$ cat src/rtl/div8_seq.sv
// rtl/div8_seq.sv - multi-cycle restoring divider, one quotient bit per clock
// Optional feature: define DIV_SIGNED_EN for two's-complement operands (default build is unsigned).
module div8_seq #(
    parameter int WIDTH = 8
) (
    input  logic             clk,
    input  logic             rst_n,
    input  logic             start,
    input  logic [WIDTH-1:0] dividend,
    input  logic [WIDTH-1:0] divisor,
    output logic             busy,
    output logic             done,
    output logic [WIDTH-1:0] quotient,
    output logic [WIDTH-1:0] remainder,
    output logic             div_by_zero
);

    localparam int CW = (WIDTH > 2) ? $clog2(WIDTH) : 1;
    localparam logic [CW-1:0]    CNT_LOAD = CW'(WIDTH - 1);
    localparam logic [WIDTH+1:0] ONE      = {{(WIDTH+1){1'b0}}, 1'b1};

    typedef enum logic [1:0] {
        S_IDLE = 2'd0,
        S_CALC = 2'd1,
        S_DONE = 2'd2
    } state_t;

    state_t           state_q, state_d;
    logic [CW-1:0]    cnt_q, cnt_d;
    logic [WIDTH-1:0] rem_q, rem_d;
    logic [WIDTH-1:0] dvd_q, dvd_d;
    logic [WIDTH-1:0] dvs_q, dvs_d;
    logic             busy_q, busy_d;
    logic             done_q, done_d;
    logic [WIDTH-1:0] quo_q, quo_d;
    logic [WIDTH-1:0] rmd_q, rmd_d;
    logic             dbz_q, dbz_d;

    logic [WIDTH:0]   rem_sh;
    logic [WIDTH+1:0] trial_sum;
    logic             carry;
    logic [WIDTH-1:0] q_next, r_next;
    logic [WIDTH-1:0] mag_a, mag_b;
    logic [WIDTH-1:0] fix_q, fix_r;
    logic             unused_trial_msb;

`ifdef DIV_SIGNED_EN
    logic negq_q, negq_d;
    logic negr_q, negr_d;
`endif

    // Trial subtraction: rem_sh + ~divisor + 1; carry-out set means no borrow.
    always_comb begin
        rem_sh    = {rem_q, dvd_q[WIDTH-1]};
        trial_sum = {1'b0, rem_sh} + {2'b01, ~dvs_q} + ONE;
        carry     = trial_sum[WIDTH+1];
        q_next    = {dvd_q[WIDTH-2:0], carry};
        r_next    = carry ? trial_sum[WIDTH-1:0] : rem_sh[WIDTH-1:0];
    end

    assign unused_trial_msb = trial_sum[WIDTH];

`ifdef DIV_SIGNED_EN
    // Magnitudes are divided; most-negative maps to itself, which reads correctly as unsigned.
    always_comb begin
        mag_a  = dividend[WIDTH-1] ? -dividend : dividend;
        mag_b  = divisor[WIDTH-1]  ? -divisor  : divisor;
        negq_d = negq_q;
        negr_d = negr_q;
        if (state_q == S_IDLE && start) begin
            negq_d = dividend[WIDTH-1] ^ divisor[WIDTH-1];
            negr_d = dividend[WIDTH-1];
        end
        fix_q = negq_q ? -q_next : q_next;
        fix_r = negr_q ? -r_next : r_next;
    end
`else
    always_comb begin
        mag_a = dividend;
        mag_b = divisor;
        fix_q = q_next;
        fix_r = r_next;
    end
`endif

    always_comb begin
        state_d = state_q;
        cnt_d   = cnt_q;
        rem_d   = rem_q;
        dvd_d   = dvd_q;
        dvs_d   = dvs_q;
        busy_d  = 1'b0;
        done_d  = 1'b0;
        quo_d   = quo_q;
        rmd_d   = rmd_q;
        dbz_d   = dbz_q;
        case (state_q)
            S_IDLE: begin
                if (start) begin
                    cnt_d = CNT_LOAD;
                    rem_d = '0;
                    dvd_d = mag_a;
                    dvs_d = mag_b;
                    dbz_d = 1'b0;
                    if (divisor == '0) begin
                        state_d = S_DONE;
                        done_d  = 1'b1;
                        quo_d   = '1;
                        rmd_d   = dividend;
                        dbz_d   = 1'b1;
                    end else begin
                        state_d = S_CALC;
                        busy_d  = 1'b1;
                    end
                end
            end
            S_CALC: begin
                rem_d = r_next;
                dvd_d = q_next;
                cnt_d = cnt_q - 1'b1;
                if (cnt_q == '0) begin
                    state_d = S_DONE;
                    done_d  = 1'b1;
                    quo_d   = fix_q;
                    rmd_d   = fix_r;
                end else begin
                    busy_d = 1'b1;
                end
            end
            S_DONE: begin
                state_d = S_IDLE;
            end
            default: begin
                state_d = S_IDLE;
            end
        endcase
    end

    always_ff @(posedge clk or negedge rst_n) begin
        if (!rst_n) begin
            state_q <= S_IDLE;
            cnt_q   <= '0;
            rem_q   <= '0;
            dvd_q   <= '0;
            dvs_q   <= '0;
            busy_q  <= 1'b0;
            done_q  <= 1'b0;
            quo_q   <= '0;
            rmd_q   <= '0;
            dbz_q   <= 1'b0;
`ifdef DIV_SIGNED_EN
            negq_q  <= 1'b0;
            negr_q  <= 1'b0;
`endif
        end else begin
            state_q <= state_d;
            cnt_q   <= cnt_d;
            rem_q   <= rem_d;
            dvd_q   <= dvd_d;
            dvs_q   <= dvs_d;
            busy_q  <= busy_d;
            done_q  <= done_d;
            quo_q   <= quo_d;
            rmd_q   <= rmd_d;
            dbz_q   <= dbz_d;
`ifdef DIV_SIGNED_EN
            negq_q  <= negq_d;
            negr_q  <= negr_d;
`endif
        end
    end

    assign busy        = busy_q;
    assign done        = done_q;
    assign quotient    = quo_q;
    assign remainder   = rmd_q;
    assign div_by_zero = dbz_q;

endmodule

$ cat config.mk
export PLATFORM = ihp-sg13g2
export DESIGN_NAME = div8_seq
export DESIGN_NICKNAME = d
export VERILOG_FILES = /design/src/rtl/div8_seq.sv
export SDC_FILE = /design/constraint.sdc
export NUM_CORES = 1
export LEC_CHECK = 0
export ABC_AREA = 1
export BUFFER_PORTS_ARGS = -buffer_cell sg13g2_buf_2
export CAP_MARGIN = 20
export CORE_MARGIN = 20
export CORE_UTILIZATION = 50
export CTS_BUF_LIST = sg13g2_buf_4
export DETAILED_ROUTE_END_ITERATION = 10
export HOLD_SLACK_MARGIN = 0.15
export PLACE_DENSITY = 0.83
export SLEW_MARGIN = 10
export SYNTH_ARGS = -nofsm -noshare
export SYNTH_HDL_FRONTEND = slang
export SYNTH_SLANG_ARGS = --single-unit
export TNS_END_PERCENT = 100
$ cat constraint.sdc
create_clock -name clk -period 1.5 [get_ports clk]
set_input_delay 0.075 -clock clk [delete_from_list [all_inputs] [get_ports clk]]
set_output_delay 0.075 -clock clk [all_outputs]
set_load 0.05 [all_outputs]
-- Word level (Yosys, flattened, before mapping)
Index checks and enable logic that the tools add are counted.
- reductions and logical operators: 8
- mux-type cells: 27
- equality and inequality tests: 4
- add/subtract/negate cells: 3
- bitwise gates (word level): 1
- operators with widths (operator ; number):
    $mux 8 ; 9
    $pmux 8 s2 ; 4
    $add 10x1->10 const B ; 1
    $add 9x9->10 ; 1
    $logic_not 8->1 ; 1
    $not 8->8 ; 1
    $mux 1 ; 6
    $mux 2 ; 3
    $ne 2x2->1 const B ; 3
    $pmux 3 s2 ; 1
    $reduce_and 2->1 ; 3
    $pmux 1 s2 ; 2
    $pmux 2 s2 ; 1
    $reduce_and 4->1 ; 1
    $logic_not 3->1 ; 1
    $mux 3 ; 1
    $sub 3x1->3 const B ; 1
    $eq 2x1->1 const B ; 1
    $logic_not 2->1 ; 1
    $reduce_bool 2->1 ; 1
- word-level logic and storage cells: 53
- register bits: 48
- input bits: 19

-- Longest topological paths before layout
Gate-level depths: netlist of run 1.
- word-level depth: 6
- mapped depth: 18
- mapped depth without buffers: 18

-- Worst setup path before layout of run 1
Ideal clock, no wire load.
- kind: flip-flop to flip-flop
- start: register dvs_q[0]
- end: register rmd_q[1], in the netlist remainder[1]
- arrival: 1.262 ns
- path buffers: 0
- cell stages (with the launch flop): 19
- path slack: 0.116 ns
- required time: 1.378 ns
- setup time: 0.122 ns
- period minus slack after synthesis: 1.384 ns
- cell sequence: dfrbpq_1 inv_2 nor2_2 o21ai_1 nand2_1 nand2_2 nand2_2 nand2_2 nand2_2 nand2_2 nand2_2 nand3_1 nand3_1 nand2_2 nor2_2 nand2_1 nand2_1 inv_2 a21oi_2
- cells in the longest elaborated chain, start to end: 6
- RTL lines (what ; RTL line ; RTL):
    start, declared ; 32 ; logic [WIDTH-1:0] dvs_q, dvs_d;
    start signal, assigned ; 160 ; dvs_q <= dvs_d;
    $not 8->8 ; 55 ; trial_sum = {1'b0, rem_sh} + {2'b01, ~dvs_q} + ONE;
    $add 9x9->10 ; 55 ;
    $add 10x1->10 ; 55 ;
    $mux 8 ; 58 ; r_next = carry ? trial_sum[WIDTH-1:0] : rem_sh[WIDTH-1:0];
    $mux 8 ; 121 ; if (cnt_q == '0) begin
    $pmux 8 s2 ; 97 ; case (state_q)
    end signal, assigned ; 164 ; rmd_q <= rmd_d;
    end, declared ; 36 ; logic [WIDTH-1:0] rmd_q, rmd_d;
Every way passes these cells. The select of a mux whose other input is x is not followed.
A chain may end at the register's enable or synchronous reset.

-- Final worst setup path of run 1
- start: register dvs_q[0]
- end: register rmd_q[3], in the netlist remainder[3]
The elaborated chain is that of the path after synthesis.

==> results of run 1 <==
[worst reg2reg max path, stage delays in order, from the launching register on]
cell,delay (ps)
dfrbpq_1,190
inv_2,30
nor2_2,70
o21ai_1,80
nand2_1,60
nand2_2,60
nand2_2,40
nand2_2,60
nand2_2,40
nand2_2,60
nand2_2,40
nand3_1,90
nand3_1,90
nand2_2,80
nor2_2,170
nand2_2,90
nand2_2,40
inv_2,40
a21oi_2,50
[state kept, by name (all words and copies together), names as in the netlist]
register,count
cnt_q,3
state_q,2
quotient,8
div_by_zero,1
remainder,8
rem_q,8
dvd_q,8
dvs_q,8
done,1
busy,1
[path summary, 6_finish.rpt]
check	startpoint	endpoint	cells past startpoint
setup / recovery	dvs_q[0]$_DFFE_PN0P_	remainder[3]$_DFFE_PN0P_	18
hold / removal	quotient[6]$_DFFE_PN0P_	quotient[6]$_DFFE_PN0P_	1
setup reg to reg	dvs_q[0]$_DFFE_PN0P_	remainder[3]$_DFFE_PN0P_	18
hold reg to reg	quotient[6]$_DFFE_PN0P_	quotient[6]$_DFFE_PN0P_	1
max in group asynchronous	rst_n	remainder[7]$_DFFE_PN0P_	4
min in group asynchronous	rst_n	dvd_q[1]$_DFFE_PN0P_	2
[layout make-up]
type                    instances  area (um^2)  share of cell area
flip-flops and latches         48         2360               0.439
multi-input cells             186         1740               0.324
repair buffers                 97          940               0.175
inverters                      34          200              0.0372
clock buffers                   9          131              0.0243
[kinds of logic (layout without fill, tap and decap cells)]
kind of cell / count (synthesis) / after routing
AND/OR/NAND/NOR: 109 / 109
AO/OA/AOI/OAI: 67 / 67
flip-flops: 48 / 48
buffers and inverters: 43 / 140
XOR/XNOR: 10 / 10
[power breakdown]
group / internal [mW] / switching, mW
clock network: 0.220 / 0.263
registers: 2.60 / 0.228
logic: 0.985 / 1.72
total: 3.80 / 2.21
[through the flow]
stage               instances   util  setup TNS (ps)  hold WS (ps)  power (mW)
global placement          332  0.594               0           237        5.22
CTS                       363  0.651               0           306        5.88
finish                    374  0.667           -31.2           310        6.01
detailed placement        332  0.594           -3.91           239        5.32
global route              374  0.667           -1730           321        6.37
floorplan                 277      -               0           149        4.61
[synth_stat cells]
cell type | n | area share
a22oi_1 | 3 | 0.0075
inv_1 | 27 | 0.034
buf_1 | 9 | 0.015
a21oi_2 | 6 | 0.020
a21o_1 | 6 | 0.018
a21oi_1 | 30 | 0.063
inv_2 | 7 | 0.012
nor2_2 | 3 | 0.0076
nand3b_1 | 1 | 0.0029
nor3_1 | 3 | 0.0063
xor2_1 | 4 | 0.013
nand4_1 | 1 | 0.0025
nand3_1 | 10 | 0.021
dfrbpq_1 | 48 | 0.55
nand2_1 | 50 | 0.084
xnor2_1 | 6 | 0.020
o21ai_1 | 22 | 0.046
nand2b_1 | 6 | 0.013
nor2_1 | 22 | 0.037
nand2_2 | 9 | 0.023
nor2b_1 | 4 | 0.0084
[routing by layer]
metal / wire length [um] / part of all wire / GRT usage
Metal4: 254 / 0.031 / 0
Metal5: 0 / 0 / 0
Metal2: 4700 / 0.57 / 0.170
Metal3: 3260 / 0.40 / 0.0936
[repair_timing]
action                                  CTS  global route
pin swaps                                 4            16
hold endpoints to repair                 27             0
setup buffers                             4            11
cloned                                    0             0
endpoints found under the setup margin    8            25
hold buffers                             18             0
resized for setup                         4            12
==> results.cfg, run 1 <==
[status]
outcome = finished with violations
violations = negative setup slack

[synthesis]
synthCells = 277
synth_cell_type_count = 21
synth_fp_nets = 296
synth_comb_area_leader = simple AND/OR/NAND/NOR gates
synth-xor-area-share = 0.0337
synthSimpleGateAreaFrac = 0.205
synthMuxAreaShare = 0
synth_compound_area_frac = 0.155
ys_ff_latch = 48
yosysSeqAreaShare = 0.545
syn-cell-area_um2 = 4310
ys_warn_count = 1
syn_avg_cell_area_um2 = 15.6

[run]
maxCapViolations = 0

[global_route]
antenna_found_initial = 0
grt_max_degree = 9
grt_overflow_total = 0
grt_pass1_vias = 2048
track_usage = 0.0635
grt_pass1_wl_mm = 12.6

[drt]
drc_errors = 0
drt_wl_total_mm = 8.21
via_count = 2116
drt_iter0_markers = 102
avgRoutedWirePerCell_um = 22.0
via_per_inst = 5.66
ant_nets = 0
drt_pass1_iterations = 4

[floorplan]
core-area_um2 = 8050
dieArea_um2 = 17700
die_w_um = 133
initial_utilization = 0.535
io_pins = 38
nWellTaps = 0
fp-row-count = 23
fp.dieH_um = 133

[sta]
clock.fmax_mhz = 663
rsz0062_at_grt = true
finalCritPeriodShare = 1.01
fin_crit_ps = 1510
max_slew.worst_pin.slew_ps = 224
drv_fanout = 0
fin_ws_ps = -8.36
relSlewSlack = 0.911
finalMaxSlewViolations = 0
fin_skew_ps = 3.77
setup_viol = 6
hold_violations = 0

[power_and_ir_drop]
p_leak_nw = 205
vdd_drop_max_v = 0.00777
power.density_nw_per_um2 = 1120

[setup_path]
start_kind = flip-flop
crit_chain = inv_2, nor2_2, o21ai_1, nand2_1, nand2_2, nand2_2, nand2_2, nand2_2, nand2_2, nand2_2, nand3_1, nand3_1, nand2_2, nor2_2, nand2_2, nand2_2, inv_2, a21oi_2
cpLargestDelayFamily = simple AND/OR/NAND/NOR gates
r2r_slack_ps = -8
path_buf_inv = 2
critPathCaptureType = flip-flop
crit_path_frequent_cell = nand2_2
path_class = reg -> reg
cp_max_fo = 7
critPathMaxStageDelay_ps = 190
critical_path.slowest_cell = dfrbpq_1
cp.required_ps = 1610
arrival_ps = 1620

[place]
dpl_cell_area_um2 = 4780
dp_slack_ps = -3.91
gp_congestion = 0.489
io_buffers = 37
post-dp-hpwl_mm = 6.14

[finish]
n_antenna_cell = 0
drive_gt1_frac = 0.238
final_cell_area_um2 = 5370
syn_to_final_growth_pct = 24.5
layout_common_cells = dfrbpq_1 (45), nand2_1 (40), buf_2 (40)
fin_nets = 395
n_fill_cell = 396
final_common_cell = dfrbpq_1

[cts]
ctsLongestPathBuffers = 2
cts_tree = done
cts.clk_slew.worst_paths_ps = 40
cts-root-buf = buf_4
clock_sinks = 48
cts-buffers-inserted = 9
htree_levels = 3
clock_latency_ps = 230

[hold_path]
hold_path.class = reg -> reg
No activity file was read; power rests on OpenSTA's default activity.
==> run 2, diff against run 1 <==
--- a/config.mk
+++ b/config.mk
@@ -9,11 +9,11 @@
 export BUFFER_PORTS_ARGS = -buffer_cell sg13g2_buf_2
 export CAP_MARGIN = 20
 export CORE_MARGIN = 20
-export CORE_UTILIZATION = 50
+export CORE_UTILIZATION = 44
 export CTS_BUF_LIST = sg13g2_buf_4
 export DETAILED_ROUTE_END_ITERATION = 10
 export HOLD_SLACK_MARGIN = 0.15
-export PLACE_DENSITY = 0.83
+export PLACE_DENSITY = 0.75
 export SLEW_MARGIN = 10
 export SYNTH_ARGS = -nofsm -noshare
 export SYNTH_HDL_FRONTEND = slang
==> results.cfg, run 2 (same netlist as run 1, synthesis figures left out) <==
[sta]
relSlewSlack = 0.894
fin_crit_ps = 1500
fin_skew_ps = 5.65
finalCritPeriodShare = 0.999
drv_fanout = 0
clock.fmax_mhz = 667
hold-worst-slack_ps = 304
max_slew.worst_pin.slew_ps = 266
setup_viol = 0
finalMaxSlewViolations = 0
hold_violations = 0
rsz0062_at_grt = true

[drt]
drt_iter0_markers = 113
via_count = 2054
drt_pass1_iterations = 4
avgRoutedWirePerCell_um = 21.7
via_per_inst = 5.49
drt_wl_total_mm = 8.12
drc_errors = 0
ant_nets = 0

[place]
gp_congestion = 0.479
post-dp-hpwl_mm = 6.07
place_inst = 334
io_buffers = 37

[floorplan]
core-area_um2 = 9300
fp-row-count = 25
io_pins = 38
die_w_um = 139
fp.dieH_um = 139
dieArea_um2 = 19300
nWellTaps = 0
initial_utilization = 0.464

[cts]
ctsLongestPathBuffers = 2
cts-root-buf = buf_4
clock_sinks = 48
clock_latency_ps = 230
htree_levels = 3
cts.clk_slew.worst_paths_ps = 50
cts-buffers-inserted = 9
cts_tree = done

[setup_path]
worstReg2RegEnd = remainder[4]$_DFFE_PN0P_
path_class = reg -> reg
critPathCaptureType = flip-flop
start_kind = flip-flop
reg2reg_from = dvs_q[0]$_DFFE_PN0P_
r2r_slack_ps = 1
cp.required_ps = 1610
cp_max_fo = 7
reg2regPathDepth = 18
arrival_ps = 1610

[global_route]
grt_overflow_total = 0
grt_pass1_vias = 2122
track_usage = 0.0577
antenna_found_initial = 0
grt_pass1_wl_mm = 12.6
grt_max_degree = 9

[power_and_ir_drop]
clockPowerShare = 0.082
p_switching_mw = 2.19
p_comb_frac = 0.448
intPower_mw = 3.80
vdd_drop_max_v = 0.0113
seqPwrFrac = 0.470
power.density_nw_per_um2 = 1120
p_leak_nw = 278
p_sw_frac = 0.365

[finish]
fin_cells = 374
final_common_cell = dfrbpq_1
n_antenna_cell = 0
drive_gt1_frac = 0.233
n_fill_cell = 515
fin_nets = 395
syn_to_final_growth_pct = 24.3
layout_common_cells = dfrbpq_1 (46), nand2_1 (44), buf_2 (41)

[hold_path]
min_path_cells = 2
hold_end = quotient[5]$_DFFE_PN0P_
hp-start = quotient[5]$_DFFE_PN0P_
hold_path.class = reg -> reg

[run]
maxCapViolations = 0

[status]
outcome = complete, no violations
[run 2: cell types whose count changed in the layout (fill, tap and decap cells not counted)]
| cell | change |
|---|---|
| nand2_2 | -4 |
| a21oi_2 | +1 |
| buf_1 | -1 |
| dfrbpq_2 | -1 |
| dfrbpq_1 | +1 |
| a21oi_1 | -1 |
| inv_1 | -1 |
| buf_2 | +1 |
| nand2_1 | +4 |
| inv_2 | +1 |
[run 2: worst max-delay path by stage]
stage	cells after the start	slack, ps	start	endpoint
CTS	18	0.5	dvs_q[1]$_DFFE_PN0P_	remainder[1]$_DFFE_PN0P_
global placement	18	70	dvs_q[0]$_DFFE_PN0P_	remainder[1]$_DFFE_PN0P_
floorplan	18	120	dvs_q[0]$_DFFE_PN0P_	remainder[1]$_DFFE_PN0P_
finish	18	1	dvs_q[0]$_DFFE_PN0P_	remainder[4]$_DFFE_PN0P_
global route	18	-160	dvs_q[1]$_DFFE_PN0P_	remainder[4]$_DFFE_PN0P_
detailed placement	17	-30	dvd_q[7]$_DFFE_PN0P_	remainder[1]$_DFFE_PN0P_
[run 2: layout make-up]
| type | instances | area [um^2] | share of cell area |
|---|---|---|---|
| Clock buffer | 9 | 131 | 0.0244 |
| Multi-Input combinational cell | 186 | 1730 | 0.323 |
| Sequential cell | 48 | 2360 | 0.439 |
| Inverter | 34 | 201 | 0.0376 |
| Timing Repair Buffer | 97 | 942 | 0.176 |
[run 2: what timing repair did]
item                                    in CTS  in global routing
endpoints found under the hold margin       28                  0
hold buffers                                18                  0
resized for setup                            1                 14
endpoints found under the setup margin      11                 22
pin swaps                                    3                 18
setup buffers                                3                 10
[run 2: stage by stage]
stage	setup slack (ps)	power, mW	util	cell area, um^2	TNS, ps
after global routing	-157	6.38	0.577	5360	-2150
final	1.44	5.99	0.577	5360	0
after global placement	73.9	5.24	0.516	4800	0
after detailed placement	-25.9	5.30	0.516	4800	-93.2
after floorplan	116	4.61	-	4310	0
after CTS	0.538	5.86	0.564	5240	0
[run 2: worst max-delay path, stage by stage, from the launching register on]
cell,delay (ps)
dfrbpq_1,190
inv_2,30
nor2_2,60
o21ai_1,90
nand2_1,50
nand2_2,60
nand2_2,40
nand2_2,50
nand2_2,40
nand2_2,50
nand2_2,40
nand3_1,90
nand3_1,100
nand2_2,90
nor2_2,170
nand2_1,90
nand2_1,50
inv_2,40
a21oi_2,50
[run 2: per-layer routing]
layer	vias up	routed length, um	track usage
Metal2	912	4760	0.154
Metal3	17	3260	0.0854
Metal4	0	100	0
Metal1	1125	-	-
Metal5	-	0	0
[run 2: power groups by stage]
stage          sequential [mW]  combinational (mW)  clock [mW]
3_3_place_gp              2.82                2.42           0
2_1_floorplan             3.19                1.42           0
6_report                  2.82                2.69       0.491
3_5_place_dp              2.84                2.47           0
4_1_cts                   2.82                2.53       0.512
5_1_grt                   2.86                2.96       0.555
